**config.mk**
```make
export PLATFORM = asap7
export DESIGN_NAME = fc_credit_update_gen
export DESIGN_NICKNAME = d
export VERILOG_FILES = /design/src/rtl/fc_credit_update_gen.sv
export SDC_FILE = /design/constraint.sdc
export NUM_CORES = 1
export LEC_CHECK = 0
export ABC_AREA = 1
export BUFFER_PORTS_ARGS = -buffer_cell BUFx4_ASAP7_75t_R
export CORE_MARGIN = 1.2
export CORE_UTILIZATION = 40
export CORNER = TC
export DETAILED_ROUTE_END_ITERATION = 10
export GPL_TIMING_DRIVEN = 0
export SLEW_MARGIN = 30
export SYNTH_ARGS = -nofsm -noshare
export SYNTH_HDL_FRONTEND = slang
export SYNTH_SLANG_ARGS = --single-unit
export TNS_END_PERCENT = 50
```
**constraint.sdc**
```tcl
# times in ps, capacitances in fF
create_clock -name clk -period 450 [get_ports clk]
set_input_delay 45 -clock clk [delete_from_list [all_inputs] [get_ports clk]]
set_output_delay 45 -clock clk [all_outputs]
set_load 1 [all_outputs]
```
**src/rtl/fc_credit_update_gen.sv**
```systemverilog
// Receive-side flow-control credit return: tracks CREDITS_ALLOCATED from freed buffer
// entries and requests InitFC1/InitFC2/UpdateFC DLLPs over a valid/ready handshake.
module fc_credit_update_gen #(
    parameter int CREDIT_WIDTH  = 8,
    parameter int INIT_CREDITS  = 16,
    parameter int UPDATE_THRESH = 4,
    parameter int TIMER_CYCLES  = 1024,
    parameter int INITFC_REPEAT = 2
) (
    input  logic                    clk,
    input  logic                    rst_n,
    input  logic                    link_up,
    input  logic                    peer_fc1_seen,
    input  logic                    peer_fc2_seen,
    input  logic                    buf_rd,
    output logic                    dllp_valid,
    input  logic                    dllp_ready,
    output logic [1:0]              dllp_type,
    output logic [CREDIT_WIDTH-1:0] dllp_credits,
    output logic [CREDIT_WIDTH-1:0] credits_alloc,
    output logic                    fc_init_done,
    output logic                    err_overflow
);

    localparam int PEND_W = $clog2(INIT_CREDITS + 1);
    localparam int TMR_W  = $clog2(TIMER_CYCLES + 1);
    localparam int SENT_W = $clog2(INITFC_REPEAT + 1);

    localparam logic [CREDIT_WIDTH-1:0] INIT_ADV = CREDIT_WIDTH'(INIT_CREDITS);
    localparam logic [PEND_W-1:0]       PEND_MAX = PEND_W'(INIT_CREDITS);
    localparam logic [PEND_W-1:0]       PEND_THR = PEND_W'(UPDATE_THRESH);
    localparam logic [TMR_W-1:0]        TMR_LAST = TMR_W'(TIMER_CYCLES - 1);
    localparam logic [SENT_W-1:0]       SENT_MAX = SENT_W'(INITFC_REPEAT);

    localparam logic [1:0] TYPE_INITFC1 = 2'b00;
    localparam logic [1:0] TYPE_INITFC2 = 2'b01;
    localparam logic [1:0] TYPE_UPDFC   = 2'b10;

    typedef enum logic [2:0] {
        S_IDLE,
        S_INIT1,
        S_INIT2,
        S_ACTIVE,
        S_SEND_UPD
    } state_t;

    state_t state_q, state_d;

    logic [CREDIT_WIDTH-1:0] alloc_q;
    logic [CREDIT_WIDTH-1:0] snap_q;
    logic [PEND_W-1:0]       pending_q;
    logic [PEND_W-1:0]       pending_inc;
    logic [TMR_W-1:0]        timer_q;
    logic [SENT_W-1:0]       sent_q;
    logic [SENT_W-1:0]       sent_inc;
    logic                    err_q;
    logic                    xfer;
    logic                    upd_entry;

    assign xfer        = dllp_valid && dllp_ready;
    assign sent_inc    = (sent_q < SENT_MAX) ? sent_q + 1'b1 : sent_q;
    assign pending_inc = (pending_q < PEND_MAX) ? pending_q + 1'b1 : pending_q;
    assign upd_entry   = (state_q == S_ACTIVE) && (state_d == S_SEND_UPD);

    assign dllp_credits  = snap_q;
    assign credits_alloc = alloc_q;
    assign err_overflow  = err_q;

    always_ff @(posedge clk or negedge rst_n) begin
        if (!rst_n) begin
            state_q <= S_IDLE;
        end else begin
            state_q <= state_d;
        end
    end

    always_comb begin
        state_d      = state_q;
        dllp_valid   = 1'b0;
        dllp_type    = TYPE_INITFC1;
        fc_init_done = 1'b0;
        case (state_q)
            S_IDLE: begin
                if (link_up) state_d = S_INIT1;
            end
            S_INIT1: begin
                dllp_valid = 1'b1;
                dllp_type  = TYPE_INITFC1;
                if (xfer && (sent_inc >= SENT_MAX) && peer_fc1_seen) state_d = S_INIT2;
            end
            S_INIT2: begin
                dllp_valid = 1'b1;
                dllp_type  = TYPE_INITFC2;
                if (xfer && (sent_inc >= SENT_MAX) && peer_fc2_seen) state_d = S_ACTIVE;
            end
            S_ACTIVE: begin
                fc_init_done = 1'b1;
                // Threshold and keep-alive share one transition, so coincident triggers yield one UpdateFC.
                if ((pending_q >= PEND_THR) || (timer_q == TMR_LAST)) state_d = S_SEND_UPD;
            end
            S_SEND_UPD: begin
                dllp_valid   = 1'b1;
                dllp_type    = TYPE_UPDFC;
                fc_init_done = 1'b1;
                if (xfer) state_d = S_ACTIVE;
            end
            default: state_d = S_IDLE;
        endcase
        if (!link_up) state_d = S_IDLE;
    end

    always_ff @(posedge clk or negedge rst_n) begin
        if (!rst_n) begin
            alloc_q   <= '0;
            snap_q    <= '0;
            pending_q <= '0;
            timer_q   <= '0;
            sent_q    <= '0;
            err_q     <= 1'b0;
        end else if (!link_up) begin
            alloc_q   <= '0;
            snap_q    <= '0;
            pending_q <= '0;
            timer_q   <= '0;
            sent_q    <= '0;
            err_q     <= 1'b0;
        end else if (state_q == S_IDLE) begin
            alloc_q   <= INIT_ADV;
            snap_q    <= INIT_ADV;
            pending_q <= '0;
            timer_q   <= '0;
            sent_q    <= '0;
        end else begin
            if (buf_rd) alloc_q <= alloc_q + 1'b1;
            if (buf_rd && (pending_q == PEND_MAX)) err_q <= 1'b1;

            // Snapshot excludes a same-cycle free; that free restarts the pending count.
            if (upd_entry) begin
                snap_q    <= alloc_q;
                pending_q <= PEND_W'(buf_rd);
            end else if (buf_rd) begin
                pending_q <= pending_inc;
            end

            if ((state_q == S_ACTIVE) && (state_d == S_ACTIVE)) begin
                timer_q <= timer_q + 1'b1;
            end else begin
                timer_q <= '0;
            end

            if (((state_q == S_INIT1) || (state_q == S_INIT2)) && (state_d == state_q)) begin
                if (xfer) sent_q <= sent_inc;
            end else begin
                sent_q <= '0;
            end
        end
    end

endmodule

```
**asap7_excerpts/config.mk**
```make
# From asap7/config.mk (excerpt)
# A value set with ?= is a default, which the design's own settings replace.
export DONT_USE_CELLS          = *x1p*_ASAP7* *xp*_ASAP7*
export DONT_USE_CELLS          += SDF* ICG*
export IO_PLACER_H             ?= M4
export IO_PLACER_V             ?= M5
export PLACE_DENSITY ?= 0.60
export MIN_ROUTING_LAYER       ?= M2
export MIN_CLK_ROUTING_LAYER   ?= M4
export MAX_ROUTING_LAYER       ?= M7
```
**asap7_excerpts/tech.lef**
```lef
# From asap7/lef/asap7_tech_1x_201209.lef (excerpt)
LAYER M1
  TYPE ROUTING ;
  DIRECTION VERTICAL ;
  PITCH 0.036 ;
  WIDTH 0.018 ;
END M1
LAYER M2
  TYPE ROUTING ;
  DIRECTION HORIZONTAL ;
  WIDTH 0.018 ;
  PITCH 0.045 0.036 ;
END M2
LAYER M3
  TYPE ROUTING ;
  DIRECTION VERTICAL ;
  PITCH 0.036 ;
  WIDTH 0.018 ;
END M3
LAYER M4
  TYPE ROUTING ;
  DIRECTION HORIZONTAL ;
  PITCH 0.048 ;
  WIDTH 0.024 ;
END M4
LAYER M5
  TYPE ROUTING ;
  DIRECTION VERTICAL ;
  PITCH 0.048 ;
  WIDTH 0.024 ;
END M5
LAYER M6
  TYPE ROUTING ;
  DIRECTION HORIZONTAL ;
  PITCH 0.064 ;
  WIDTH 0.032 ;
END M6
LAYER M7
  TYPE ROUTING ;
  DIRECTION VERTICAL ;
  PITCH 0.064 ;
  WIDTH 0.032 ;
  TYPE ROUTING ;
  DIRECTION VERTICAL ;
END M7
# From asap7/lef/asap7sc7p5t_28_R_1x_220121a.lef (excerpt)
SITE asap7sc7p5t
  CLASS CORE ;
  SIZE 0.054 BY 0.270 ;
END asap7sc7p5t
```
**asap7_excerpts/setRC.tcl**
```tcl
# From asap7/setRC.tcl (excerpt)
# kohm/um and fF/um, for estimates until the routed wires are extracted.
set_layer_rc -layer M2 -resistance 4.62311E-02 -capacitance 1.84542E-01
set_layer_rc -layer M3 -resistance 3.63251E-02 -capacitance 1.53955E-01
set_layer_rc -layer M4 -resistance 2.03083E-02 -capacitance 1.89434E-01
set_layer_rc -layer M5 -resistance 1.93005E-02 -capacitance 1.71593E-01
set_layer_rc -layer M6 -resistance 1.18619E-02 -capacitance 1.76146E-01
set_layer_rc -layer M7 -resistance 1.25311E-02 -capacitance 1.47030E-01
set_wire_rc -signal -resistance 3.23151E-02 -capacitance 1.73323E-01
set_wire_rc -clock -resistance 5.13971E-02 -capacitance 1.44549E-01
```
**asap7_excerpts/cells.lib**
```liberty
/* Parts of the Liberty data used for synthesis and timing (excerpt, values as in the source). It
   holds, for a selection of cell families, the type with the most instances after synthesis of run
   1. Some cells of the worst setup path after synthesis of run 1 are included. Delay tables are
   given for some arcs of that path, cut to the rows and columns near its slews and loads. All files
   have the units and conditions of the first. Other cells, attributes and tables are omitted. */
/* asap7/lib/NLDM/asap7sc7p5t_AO_RVT_TT_nldm_211120.lib.gz */
library (asap7sc7p5t_AO_RVT_TT_nldm_211120) {
  delay_model : table_lookup;
  capacitive_load_unit (1,ff);
  leakage_power_unit : "1pW";
  time_unit : "1ps";
  voltage_unit : "1V";
  input_threshold_pct_fall : 50;
  input_threshold_pct_rise : 50;
  nom_temperature : 25;
  nom_voltage : 0.7;
  output_threshold_pct_fall : 50;
  output_threshold_pct_rise : 50;
  slew_lower_threshold_pct_fall : 10;
  slew_lower_threshold_pct_rise : 10;
  slew_upper_threshold_pct_fall : 90;
  slew_upper_threshold_pct_rise : 90;
  operating_conditions (PVT_0P7V_25C) {
    process : 1;
    temperature : 25;
    voltage : 0.7;
  }
  lu_table_template (delay_template_7x7_x1) {
    variable_1 : input_net_transition;
    variable_2 : total_output_net_capacitance;
  }
  cell (AOI21x1_ASAP7_75t_R) {
    area : 0.11664;
    pin (Y) {
      direction : output;
      function : "(!A1 * !B) + (!A2 * !B)";
      timing () {
        related_pin : "A1";
        timing_sense : negative_unate;
        timing_type : combinational;
        cell_rise (delay_template_7x7_x1) {
          index_1 ("5, 10");
          index_2 ("1.44, 2.88, 5.76");
          values ( \
            "12.7172, 18.4167, 29.631", \
            "13.9756, 19.7324, 31.0021" \
          );
        }
      }
    }
    pin (A1) {
      direction : input;
      capacitance : 1.11252;
    }
    pin (A2) {
      direction : input;
      capacitance : 0.963289;
    }
    pin (B) {
      direction : input;
      capacitance : 1.13437;
    }
  }
}
/* asap7/lib/NLDM/asap7sc7p5t_INVBUF_RVT_TT_nldm_220122.lib.gz */
library (asap7sc7p5t_INVBUF_RVT_TT_nldm_211120) {
  lu_table_template (delay_template_7x7_x1) {
    variable_1 : input_net_transition;
    variable_2 : total_output_net_capacitance;
  }
  cell (BUFx12f_ASAP7_75t_R) {
    area : 0.26244;
    pin (Y) {
      direction : output;
      function : "A";
      timing () {
        related_pin : "A";
        timing_sense : positive_unate;
        timing_type : combinational;
        cell_rise (delay_template_7x7_x1) {
          index_1 ("10, 20, 40");
          index_2 ("5.76, 11.52, 23.04");
          values ( \
            "16.961, 19.547, 24.0485", \
            "20.194, 22.7676, 27.2723", \
            "25.062, 27.7024, 32.2982" \
          );
        }
      }
    }
    pin (A) {
      direction : input;
      capacitance : 2.34288;
    }
  }
  cell (INVx1_ASAP7_75t_R) {
    area : 0.04374;
    leakage_power () {
      value : 51.1588;
    }
    pin (Y) {
      direction : output;
      function : "!A";
    }
    pin (A) {
      direction : input;
      capacitance : 0.619928;
    }
  }
  cell (INVx4_ASAP7_75t_R) {
    area : 0.08748;
    pin (Y) {
      direction : output;
      function : "!A";
      timing () {
        related_pin : "A";
        timing_sense : negative_unate;
        timing_type : combinational;
        cell_rise (delay_template_7x7_x1) {
          index_1 ("40, 80, 160");
          index_2 ("2.88, 5.76");
          values ( \
            "14.9641, 20.2065", \
            "20.1329, 27.3178", \
            "27.1464, 37.1948" \
          );
        }
      }
    }
    pin (A) {
      direction : input;
      capacitance : 2.33645;
    }
  }
}
/* asap7/lib/NLDM/asap7sc7p5t_SEQ_RVT_TT_nldm_220123.lib */
library (asap7sc7p5t_SEQ_RVT_TT_nldm_220123) {
  cell (DFFASRHQNx1_ASAP7_75t_R) {
    area : 0.37908;
    leakage_power () {
      value : 288.555;
    }
    pin (QN) {
      direction : output;
      function : "IQN";
    }
    pin (CLK) {
      direction : input;
      capacitance : 0.462899;
    }
    pin (D) {
      direction : input;
      capacitance : 0.561679;
    }
    pin (RESETN) {
      direction : input;
      capacitance : 0.73979;
    }
    pin (SETN) {
      direction : input;
      capacitance : 1.07945;
    }
    ff (IQN,IQNN) {
      clear : "!SETN";
      clocked_on : "CLK";
      next_state : "!D";
      preset : "!RESETN";
    }
  }
}
/* asap7/lib/NLDM/asap7sc7p5t_SIMPLE_RVT_TT_nldm_211120.lib.gz */
library (asap7sc7p5t_SIMPLE_RVT_TT_nldm_211120) {
  lu_table_template (delay_template_7x7_x1) {
    variable_1 : input_net_transition;
    variable_2 : total_output_net_capacitance;
  }
  cell (NAND2x1_ASAP7_75t_R) {
    area : 0.08748;
    leakage_power () {
      value : 91.2355;
    }
    pin (Y) {
      direction : output;
      function : "(!A) + (!B)";
    }
    pin (A) {
      direction : input;
      capacitance : 0.990183;
    }
    pin (B) {
      direction : input;
      capacitance : 0.990331;
    }
  }
  cell (NOR2x1_ASAP7_75t_R) {
    area : 0.08748;
    leakage_power () {
      value : 82.0628;
    }
    pin (Y) {
      direction : output;
      function : "(!A * !B)";
    }
    pin (A) {
      direction : input;
      capacitance : 1.00136;
    }
    pin (B) {
      direction : input;
      capacitance : 1.01718;
    }
  }
  cell (NOR2x2_ASAP7_75t_R) {
    area : 0.1458;
    pin (Y) {
      direction : output;
      function : "(!A * !B)";
      timing () {
        related_pin : "B";
        timing_sense : negative_unate;
        timing_type : combinational;
        cell_rise (delay_template_7x7_x1) {
          index_1 ("20, 40");
          index_2 ("1.44, 2.88");
          values ( \
            "12.4282, 16.01", \
            "15.8227, 20.4957" \
          );
        }
      }
    }
    pin (A) {
      direction : input;
      capacitance : 1.93079;
    }
    pin (B) {
      direction : input;
      capacitance : 2.05083;
    }
  }
}
```
### Word level (Yosys, flattened, before mapping)

Index checks and enable logic that the tools add are counted.

| storage, ports and cells | value |
|---|---|
| register bits | 38 |

| cells by class | value |
|---|---|
| $add $sub $neg | 4 |
| magnitude comparators | 4 |
| eq/ne operators | 16 |
| multiplexer cells | 31 |
| reductions and logical operators | 15 |

Operators with widths:

| kind | number |
|---|---|
| $mux 8 | 6 |
| $mux 11 | 3 |
| $mux 5 | 5 |
| $mux 3 | 5 |
| $pmux 3 s5 | 1 |
| $add 11x1->11 const B | 1 |
| $eq 11x10->1 const B | 1 |
| $mux 2 | 5 |
| $eq 3x2->1 const B | 3 |
| $add 8x1->8 const B | 1 |
| $logic_and 1x1->1 | 8 |
| $ne 4x1->1 const B | 2 |
| $eq 3x3->1 const B | 2 |
| $ne 3x1->1 const B | 2 |
| $add 5x1->5 const B | 1 |
| $eq 5x5->1 const B | 1 |
| $ge 5x3->1 const B | 1 |
| $lt 5x5->1 const B | 1 |
| $mux 1 | 5 |
| $ne 4x4->1 const B | 1 |
| $pmux 2 s2 | 1 |
| $reduce_and 2->1 | 2 |
| $eq 3x1->1 const B | 1 |
| $eq 3x3->1 | 1 |
| 9 further kinds | 10 |

### Logic depth before layout (Yosys ltp)

Gate-level depths: netlist of run 1.

| depth | value |
|---|---|
| depth after elaboration | 14 |
| mapped depth | 12 |
| depth with buffers taken out | 11 |

### Least setup slack after synthesis of run 1

No wires, ideal clock.

| timing | value |
|---|---|
| path kind | register to register |
| start point | reg state_q[2] |
| end point | reg timer_q[5] |
| setup time | 19.0 ps |
| arrival | 291.9 ps |
| required time | 431.0 ps |
| setup slack | 139.1 ps |
| stages on the path, launching flop included | 12 |
| buffers on the path | 2 |
| path through | DFFASRHQNx1 -> INVx4 -> AND3x2 -> BUFx12f -> INVx6 -> AOI21x1 -> NAND3x1 -> NOR2x1 -> OAI21x1 -> NOR2x2 -> BUFx6f -> AND3x4 |

| between the ends | value |
|---|---|
| cells in the longest elaborated chain, start to end | 14 |
| elaborated cells between the ends (all ways) | 22 |
| those cells by class | 5 x eq/ne; 10 x mux; 7 x reduce/logical |

RTL lines:

| element | line | RTL |
|---|---|---|
| from (decl) | 47 | `state_t state_q, state_d;` |
| from (signal assigned) | 73 | `state_q <= state_d;` |
| $eq 3x1->1, or another cell as far along | 82 | `case (state_q)` |
| $reduce_or 3->1 (no line) | n/a |  |
| $mux 1 | 82 |  |
| $logic_and 1x1->1 | 60 | `assign xfer = dllp_valid && dllp_ready;` |
| $logic_and 1x1->1 | 89, 94 |  |
| $logic_and 1x1->1 (on tied branches) | 94, 89 |  |
| $mux 3 (on tied branches) | 94, 89 |  |
| $pmux 3 s5 | 82 |  |
| $mux 3 | 109 | `if (!link_up) state_d = S_IDLE;` |
| $eq 3x2->1 | 145 | `if ((state_q == S_ACTIVE) && (state_d == S_ACTIVE)) begin` |
| $logic_and 1x1->1 | 145 |  |
| $mux 11 | 145 |  |
| $mux 11 * | 127 | `end else if (state_q == S_IDLE) begin` |
| $mux 11 * | 120 | `end else if (!link_up) begin` |
| to (signal assigned) | 146 | `timer_q <= timer_q + 1'b1;` |
| to (decl) | 53 | `logic [TMR_W-1:0] timer_q;` |

Every way passes the cells marked *; elsewhere a longest branch is shown, timed or not.
A chain may end at the register's enable or synchronous reset.

### Worst setup path in the final report of run 1

| timing | value |
|---|---|
| start point | reg state_q[2] |
| end point | reg timer_q[6] |

The elaborated chain is that of the path after synthesis.

### Cells and area after synthesis of run 1, for the excerpt's cell types

Instances and area:

| library cell | number | area (µm²) |
|---|---|---|
| INVx1 | 41 | 1.793 |
| DFFASRHQNx1 | 38 | 14.405 |
| NAND2x1 | 24 | 2.100 |
| NOR2x1 | 19 | 1.662 |
| AOI21x1 | 8 | 0.933 |
| NOR2x2 | 2 | 0.292 |
| BUFx12f | 1 | 0.262 |
| INVx4 | 1 | 0.087 |
| types not in the excerpt (24) | 96 | 11.343 |
| total | 230 | 32.878 |

### Cell delays on the worst setup path before layout of run 1

No wires, ideal clock.

| start of the path | value |
|---|---|
| path kind | register to register |
| launch clock arrival | 0.0 ps |

Arcs:

| library cell | pins | edges | input slew (ps) | fanout | output load (fF) | cell delay (ps) |
|---|---|---|---|---|---|---|
| DFFASRHQNx1 | CLK -> QN | rise -> fall | 0.0 | 6 | 6.41 | 81.4 |
| INVx4 | A -> Y | fall -> rise | 60.5 | 4 | 3.65 | 19.3 |
| AND3x2 | A -> Y | rise -> rise | 22.2 | 1 | 2.34 | 34.3 |
| BUFx12f | A -> Y | rise -> rise | 19.4 | 4 | 6.58 | 20.4 |
| INVx6 | A -> Y | rise -> fall | 10.2 | 4 | 4.13 | 7.6 |
| AOI21x1 | A1 -> Y | fall -> rise | 7.4 | 2 | 1.84 | 14.9 |
| NAND3x1 | A -> Y | rise -> fall | 27.2 | 1 | 1.01 | 12.7 |
| NOR2x1 | B -> Y | fall -> rise | 16.1 | 1 | 0.95 | 12.4 |
| OAI21x1 | A2 -> Y | rise -> fall | 15.0 | 3 | 4.77 | 22.0 |
| NOR2x2 | B -> Y | fall -> rise | 34.7 | 2 | 1.79 | 16.0 |
| BUFx6f | A -> Y | rise -> rise | 19.3 | 10 | 9.90 | 25.0 |
| AND3x4 | A -> Y | rise -> rise | 18.9 | 1 | 0.56 | 26.0 |

| at the end point | value |
|---|---|
| arrival | 291.9 ps |
| required time | 431.0 ps |
| setup slack | 139.1 ps |

==> reports/summary.txt, run 1 <==
clock skew -> 5.51 ps
Worst path top cell family by delay -> simple AND/OR/NAND/NOR gates
Synth async-reset ratio -> 1.00
I/O Pins -> 28
max incr delay on CP -> 94 ps
GRT overflow -> 0
Post-Syn Area -> 32.9 sq um
worst hold slack -> 8.39 ps
post-route cell area -> 39.6 sq um
Slew headroom -> 0.675
initial core utilization -> 0.409
first-pass GRT wire length -> 917 um
cts hold-fix bufs -> 0
global placement routability congestion -> 0.533
area grow syn2layout -> 20.4%
fin nets -> 307
Post-DP Area -> 39.0 sq um
HP Start -> link_up
root buffer cell -> BUFx2
largest cells by area after synthesis -> DFFASRHQNx1 44%, NAND2x1 6.4%, INVx1 5.5%
dpl ws -> 120 ps
Hold Crit Depth -> 2
Worst Hold Class -> in2reg
Synth Area per Inst -> 0.143 sq um
Max Cap Viol -> 0
run status -> completed
Sink Count -> 38
final hold viol count -> 0
CTS Buf Count -> 5
Pwr per Cell Area -> 3450 mW/mm^2
final WL -> 529 um
Yosys top cell area share -> 0.438
r2r worst-path depth -> 11
CP Capture Type -> flip-flop
Die Wd -> 11.5 um
DP HPWL -> 392 um
slowest stage cell, crit path -> DFFASRHQNx1
# setup viols final -> 0
post-synth top area cell -> DFFASRHQNx1
crit path launch type -> flip-flop
Synth top cells by count -> 41 x INVx1, 38 x DFFASRHQNx1, 24 x NAND2x1
fin worst setup slack -> 114 ps
count of state elements after synthesis -> 38
Yosys Warn Count -> 1
top-count cell post-synth -> INVx1
Post-CTS Setup Bufs -> 0
Seq/Total Area, Yosys -> 0.438
vias in the first global route -> 1,979
1st-iter DRT viols -> 29
VDD IR max -> 1560 uV
Hold Crit Endpoint -> credits_alloc[4]
H-tree depth -> 2
RSZ-0062 raised after global routing -> false
FF-to-FF End -> timer_q[6]
routed length per placed instance -> 1.45 um
vias per inst -> 5.64
synth unique cells -> 32
crit share post-route -> 0.746
Die Ht -> 11.5 um
Mapped Cells -> 230
CP Cell Sequence -> INVx4 > AND3x2 > BUFx12f > INVx6 > AOI21x1 > NAND3x1 > NOR2x1 > OAI21x1 > NOR2x2 > BUFx6f > AND3x4
post-layout minimum cycle time -> 336 ps
Critical R2R Launch -> state_q[2]
share of layout cells above drive strength 1 -> 0.298
die area -> 131 sq um
post-route setup TNS -> 0 ps
actual slew at the worst max-slew pin -> 104 ps
f_max -> 2980 MHz
fin. max-slew vios -> 0
Worst-path clk slew -> 33 ps
crit path kind -> reg2reg
CP max FO -> 10
DR vias -> 2,060
Max clock buf depth -> 2
WP buf/inv -> 4
largest net degree at the start of global routing -> 39
Main synth FF type -> DFFASRHQNx1
CTS tree -> done
Worst-Skew Late Latency -> 52 ps
DRC Markers -> 0
diode count -> 0
CTS-repair resized insts -> 0
number of routed nets with antenna violations -> 0
reg2reg setup slack -> 114 ps
Core Rows -> 33
post-layout util -> 0.493
first drt pass iteration count -> 2
port bufs -> 25
global-route usage over all layers -> 0.0524
core area -> 80.4 sq um
Pleak -> 31.0 nW
Worst Path Required -> 488 ps
crit path DAT -> 373 ps
[sequential cells by signal, indices dropped and copies added (netlist names)]
register       cells
dllp_credits       8
timer_q           11
credits_alloc      8
pending_q          5
sent_q             2
err_overflow       1
state_q            3
[logic make-up after synthesis]
| family | share of synthesized area |
|---|---|
| XOR/XNOR | 0.0293 |
| AND/OR/NAND/NOR | 0.308 |
| other | 0.00133 |
| flip-flops | 0.438 |
| buffers and inverters | 0.0922 |
| AO/OA/AOI/OAI | 0.131 |
[per-layer routing]
layer / vias to the layer above / track usage / wire [um]
M7: - / 0 / 0
M6: 0 / 0 / 0
M5: 0 / 0.0170 / 20
M4: 23 / 0.0168 / 28
M3: 66 / 0.104 / 260
M2: 1154 / 0.118 / 219
M1: 817 / - / -
[power breakdown]
part	internal [W]	switching [W]	leakage, nW
Combinational	0.0000103	0.0000166	25.0
Clock	0.0000189	0.0000312	0.580
Sequential	0.0000580	0.00000134	5.45
Total	0.0000872	0.0000491	31.0
[per-stage QoR]
step / total power (W) / instances
after floorplan: 0.0000817 / 267
after global placement: 0.0000885 / 358
after detailed placement: 0.0000884 / 358
after CTS: 0.000138 / 364
after global routing: 0.000142 / 365
final: 0.000136 / 365
[worst max-delay path by stage]
| stage | cells after the start | slack, ps | from | end |
|---|---|---|---|---|
| 3_3_place_gp | 11 | 119 | state_q[2] | timer_q[8] |
| 6_report | 11 | 114 | state_q[2] | timer_q[6] |
| 4_1_cts | 11 | 112 | state_q[2] | timer_q[8] |
| 3_5_place_dp | 11 | 120 | state_q[2] | timer_q[8] |
| 5_1_grt | 11 | 100 | state_q[2] | timer_q[6] |
| 2_1_floorplan | 11 | 139 | state_q[2] | timer_q[5] |
[cell usage in the layout, fill, tap and decap left out, drive strengths merged]
cell       netlist  final
NOR3             3      3
AND2            15     15
AOI21            8      8
NAND3            2      2
NOR2            21     21
NAND2           28     28
INV             47     47
BUF              5     37
OA211            1      1
DFFASRHQN       38     38
XNOR2            2      2
OAI21            7      7
OA21             4      4
AO21             7      7
AO32             1      1
OAI22            2      2
AND3            23     23
OR3              4      4
TIEHI            1     38
AO22             7      7
XOR2             4      4
[final cells by class]
type,instances,area [sq um]
plain buffers,5,0.773
clock buffers,6,0.539
flip-flops and latches,38,14.4
inverters,47,2.26
repair buffers,26,2.62
multi-input cells,139,15.4
tie cells,38,1.66
fillers,443,40.8
well taps,66,1.92
No activity file was read; power rests on OpenSTA's default activity.
==> inputs of run 2 (changes only) <==
==> constraint.sdc (replaced) <==
# times in ps, capacitances in fF
create_clock -name clk -period 270 [get_ports clk]
set_input_delay 27 -clock clk [delete_from_list [all_inputs] [get_ports clk]]
set_output_delay 27 -clock clk [all_outputs]
set_load 1 [all_outputs]
==> run 2 against run 1 <==
Against the previous run:
- the run now ends with negative setup slack unresolved
- clock skew rose by 0.11 ps
- highest routed layer unchanged
- critical endpoint is now sent_q[1]
- worst setup slack got worse by 140 ps
- final area rose by 9.1%
- worst hold slack got worse by 7.6 ps
- flip-flop and latch count did not move
- largest power group is now clock
- non-clock buffer count rose by 35
==> reports/summary.txt, run 2 (synthesis gave the netlist of run 1 again) <==
initial core utilization -> 0.409
Fillers -> 469
RSZ-0062 raised after global routing -> true
DRC Markers -> 0
Worst-Skew Late Latency -> 52 ps
HP Start -> link_up
fin worst setup slack -> -27.9 ps
port bufs -> 25
global-route usage over all layers -> 0.0550
Slew headroom -> 0.712
most common cell after layout, fill and taps aside -> INVx1
core area -> 80.4 sq um
final WL -> 574 um
P_sw -> 0.0000846 W
most frequent cells in the layout -> 39 x INVx1, 38 x DFFASRHQNx1, 38 x TIEHIx1
Pleak -> 38.0 nW
wl on M2 -> 225 um
crit share post-route -> 1.10
Pwr per Cell Area -> 5840 mW/mm^2
Core Rows -> 33
vias in the first global route -> 2,167
area grow syn2layout -> 31.4%
diode count -> 0
fin nets -> 343
CTS tree -> done
Worst path top cell family by delay -> flip-flops
CP Capture Type -> flip-flop
CP max FO -> 7
crit path DAT -> 331 ps
root buffer cell -> BUFx2
global placement routability congestion -> 0.507
Die Wd -> 11.5 um
DP HPWL -> 401 um
first drt pass iteration count -> 2
largest net degree at the start of global routing -> 39
first-pass GRT wire length -> 964 um
vias per inst -> 5.43
Die Ht -> 11.5 um
routed length per placed instance -> 1.42 um
final hold viol count -> 0
f_max -> 3360 MHz
largest register by flop count -> timer_q
# setup viols final -> 29
DR vias -> 2,189
H-tree depth -> 2
part of the power in registers -> 0.392
fin. max-slew vios -> 0
Critical R2R Launch -> state_q[0]
Clock power frac -> 0.408
Comb power frac -> 0.200
WL M3 -> 295 um
slowest stage cell, crit path -> DFFASRHQNx1
Switching Fraction -> 0.335
share of layout cells above drive strength 1 -> 0.392
Worst-path clk slew -> 34 ps
CTS Buf Count -> 5
Worst Hold Class -> in2reg
CP dominant cell by count -> OAI21x1
max reg flops -> 11
Power, Total -> 0.000252 W
M4 WL -> 32 um
post-layout minimum cycle time -> 298 ps
Max Cap Viol -> 0
CP Cell Sequence -> BUFx6f > AND3x4 > BUFx3 > OAI21x1 > NOR2x1 > AO21x1 > OAI21x1 > XOR2x2 > NOR3x1
Sink Count -> 38
max incr delay on CP -> 67 ps
Max clock buf depth -> 2
CP Launch Point -> state_q[0]
actual slew at the worst max-slew pin -> 92.3 ps
die area -> 131 sq um
Worst Path Required -> 303 ps
WP buf/inv -> 2
I/O Pins -> 28
1st-iter DRT viols -> 9
GRT overflow -> 0
crit path launch type -> flip-flop
Pint -> 0.000168 W
run status -> finished with violations
VDD IR max -> 1920 uV
post-layout util -> 0.538
failing checks -> negative setup slack
number of routed nets with antenna violations -> 0
clock skew -> 5.63 ps
crit path kind -> reg2reg
## run 2: final timing paths
| kind | slack (ps) | cells after the start | to |
|---|---|---|---|
| setup / recovery | -28 | 9 | sent_q[1] |
| hold / removal | 0.8 | 3 | dllp_credits[4] |
| setup reg to reg | -28 | 9 | sent_q[1] |
| hold reg to reg | 56 | 1 | dllp_credits[4] |
| max in group asynchronous | 194 | 4 | dllp_credits[7] |
| min in group asynchronous | 13 | 3 | credits_alloc[7] |
## run 2: cell type report
class                   instances  area (sq um)  share of cell area
multi-input cells             139          15.6               0.362
flip-flops and latches         38          14.4               0.333
repair buffers                 62          5.80               0.134
inverters                      47          2.38              0.0550
well taps                      66          1.92              0.0445
tie cells                      38          1.66              0.0385
clock buffers                   8         0.816              0.0189
plain buffers                   4         0.510              0.0118
repair inverters                1        0.0729             0.00169
## run 2: worst min-delay path, delay by kind of cell
kind | cells | cell delay [ps]
AO/OA/AOI/OAI | 1 | 12
buffers and inverters | 2 | 33
## run 2: power groups by stage
stage | Sequential (W) | Clock (W) | Combinational, W
after floorplan | 0.000102 | 0 | 0.0000340
after detailed placement | 0.000102 | 0 | 0.0000450
final | 0.0000990 | 0.000103 | 0.0000504
after global routing | 0.0000991 | 0.000110 | 0.0000536
after CTS | 0.0000990 | 0.000106 | 0.0000493
after global placement | 0.000102 | 0 | 0.0000450
## run 2: repair_timing
action                                 in CTS  in global routing
setup buffers                              20                  9
resized for setup                           9                  4
hold buffers                                7                  0
pin swaps                                  22                 21
gates cloned                                2                  0
endpoints found under the hold margin      43                  0
setup endpoints to repair                  32                 30
## run 2: metal layers
metal,vias to the layer above,part of all wire,global-route usage
M2,1201,0.39,0.116
M4,26,0.056,0.0168
M1,891,-,-
M3,71,0.51,0.117
M7,-,0,0
M6,0,0,0
M5,0,0.035,0.0167
## run 2: metrics by stage
step / hold WS, ps / cells / instance area, sq um / TNS, ps / setup WS, ps
finish: 0.817 / 403 / 43.2 / -551 / -27.9
CTS: 0.187 / 394 / 42.3 / -562 / -27.8
global placement: 49.4 / 358 / 39.1 / -1410 / -62.8
global route: 0.959 / 403 / 43.2 / -884 / -42.8
floorplan: 5.84 / 267 / 34.6 / -780 / -36.1
detailed placement: 49.0 / 358 / 39.1 / -1422 / -64.3
==> inputs of run 3 (changes only) <==
--- a/config.mk
+++ b/config.mk
@@ -6,7 +6,7 @@
 export NUM_CORES = 1
 export LEC_CHECK = 0
 export ABC_AREA = 1
-export BUFFER_PORTS_ARGS = -buffer_cell BUFx4_ASAP7_75t_R
+export BUFFER_PORTS_ARGS = -buffer_cell BUFx2_ASAP7_75t_R
 export CORE_MARGIN = 1.2
 export CORE_UTILIZATION = 40
 export CORNER = TC
==> run 3 against run 2 <==
Against the previous run:
- the flow finishes with violations (negative hold slack, negative setup slack)
- first-iteration DRC count grew to 5.9 times the previous value
- clock power is essentially flat
- via count grew 3.6%
- critical path type unchanged
- highest routed layer unchanged
==> reports/summary.txt, run 3 (synthesis gave the netlist of run 1 again) <==
run status -> finished with violations
failing checks -> negative hold slack, negative setup slack
RSZ-0062 raised after global routing -> true
Worst-path clk slew -> 35 ps
crit path DAT -> 337 ps
DP HPWL -> 392 um
DR vias -> 2,268
Sink Count -> 38
Sequential cell area -> 14.4 sq um
first-pass GRT wire length -> 983 um
Fillers -> 448
final WL -> 580 um
Post-DP Area -> 38.4 sq um
die area -> 131 sq um
CP Launch Point -> state_q[2]
Core Rows -> 33
global placement routability congestion -> 0.510
routed length per placed instance -> 1.42 um
worst hold slack -> -6.17 ps
CTS Buf Count -> 5
CP Cell Sequence -> BUFx6f > INVx5 > AND3x4 > INVx8 > AOI21x1 > NAND3x1 > NOR2x1 > OAI21x1 > NOR2x2 > BUFx6f > AND3x4
most frequent cells in the layout -> 39 x INVx1, 38 x DFFASRHQNx1, 38 x TIEHIx1
CP max FO -> 5
Critical R2R Launch -> state_q[2]
Max Cap Viol -> 0
global-route usage over all layers -> 0.0564
clock skew -> 6.69 ps
Worst-Skew Late Latency -> 54 ps
Die Wd -> 11.5 um
area of the multi-input gates -> 16.2 sq um
vias per inst -> 5.55
crit path kind -> reg2reg
GRT overflow -> 0
first drt pass iteration count -> 2
crit path launch type -> flip-flop
Pwr per Cell Area -> 5790 mW/mm^2
fin nets -> 349
1st-iter DRT viols -> 53
CTS tree -> done
DRC Markers -> 0
WL M3 -> 294 um
wl on M2 -> 237 um
final hold viol count -> 6
I/O Pins -> 28
root buffer cell -> BUFx2
slowest stage cell, crit path -> DFFASRHQNx1
Worst Hold Class -> in2async
crit share post-route -> 1.11
vias in the first global route -> 2,193
max incr delay on CP -> 66 ps
initial core utilization -> 0.409
share of layout cells above drive strength 1 -> 0.417
largest net degree at the start of global routing -> 39
Power, Total -> 0.000253 W
actual slew at the worst max-slew pin -> 180 ps
Slew headroom -> 0.437
dpl ws -> -64.4 ps
M4 WL -> 28 um
Worst Path Required -> 308 ps
area grow syn2layout -> 32.9%
most common cell after layout, fill and taps aside -> INVx1
diode count -> 0
post-route cell area -> 43.7 sq um
post-layout minimum cycle time -> 300 ps
CP Capture Type -> flip-flop
max reg flops -> 11
core area -> 80.4 sq um
Pleak -> 38.5 nW
post-layout util -> 0.544
number of routed nets with antenna violations -> 0
fin worst setup slack -> -29.6 ps
# setup viols final -> 27
Max clock buf depth -> 2
Die Ht -> 11.5 um
largest register by flop count -> timer_q
port bufs -> 25
H-tree depth -> 2
VDD IR max -> 2190 uV
fin. max-slew vios -> 0
f_max -> 3340 MHz
[run 3: cell count changes in the layout (fill, tap and decap cells not counted), moves of 2 or more]
cell / previous run / this run
BUFx3: 28 / 37
AND3x1: 15 / 13
BUFx6f: 5 / 7
BUFx2: 14 / 34
INVx2: 2 / 4
BUFx4: 25 / 0
AND3x4: 7 / 9
INVx4: 3 / 1
[run 3: worst paths after layout]
kind                                    endpoint  slack (ps)  cells past startpoint
worst max-delay path                  timer_q[5]         -30                     11
worst min-delay path             dllp_credits[7]          -6                      1
worst max register to register        timer_q[5]         -30                     11
worst min register to register   dllp_credits[4]          56                      1
max in group asynchronous             timer_q[2]         229                      1
min in group clk                credits_alloc[4]           4                      3
[run 3: cell type report]
type                    count  share of cell area
plain buffers               4              0.0117
tie cells                  38              0.0380
flip-flops and latches     38               0.330
inverters                  47              0.0537
multi-input cells         139               0.370
clock buffers               8              0.0187
well taps                  66              0.0440
repair inverters            1             0.00167
repair buffers             68               0.132
[run 3: worst max-delay path: cells and delay by family, from the launching register on]
family / cells / cell delay, ps
AND/OR/NAND/NOR: 5 / 107
buffers and inverters: 4 / 66
flip-flops: 1 / 66
AO/OA/AOI/OAI: 2 / 41
[run 3: report_power, final]
part / internal [W] / switching, W
Clock: 0.0000502 / 0.0000536
Combinational: 0.0000201 / 0.0000302
Sequential: 0.0000966 / 0.00000236
[run 3: metal layers]
layer | GRT usage | part of all wire
M7 | 0 | 0
M6 | 0 | 0
M5 | 0.0176 | 0.034
M4 | 0.0168 | 0.048
M3 | 0.114 | 0.51
M2 | 0.126 | 0.41
[run 3: per-stage QoR]
step                      std cells  setup TNS [ps]
after floorplan                 267            -780
after global placement          358           -1419
after detailed placement        358           -1427
after CTS                       402            -425
after global routing            409            -914
final                           409            -542
[run 3: timing repair]
action	in CTS	in global routing
hold buffers	5	0
gates cloned	2	0
resized for setup	14	8
setup endpoints to repair	30	30
pin swaps	24	19
hold endpoints to repair	5	0
setup buffers	30	7
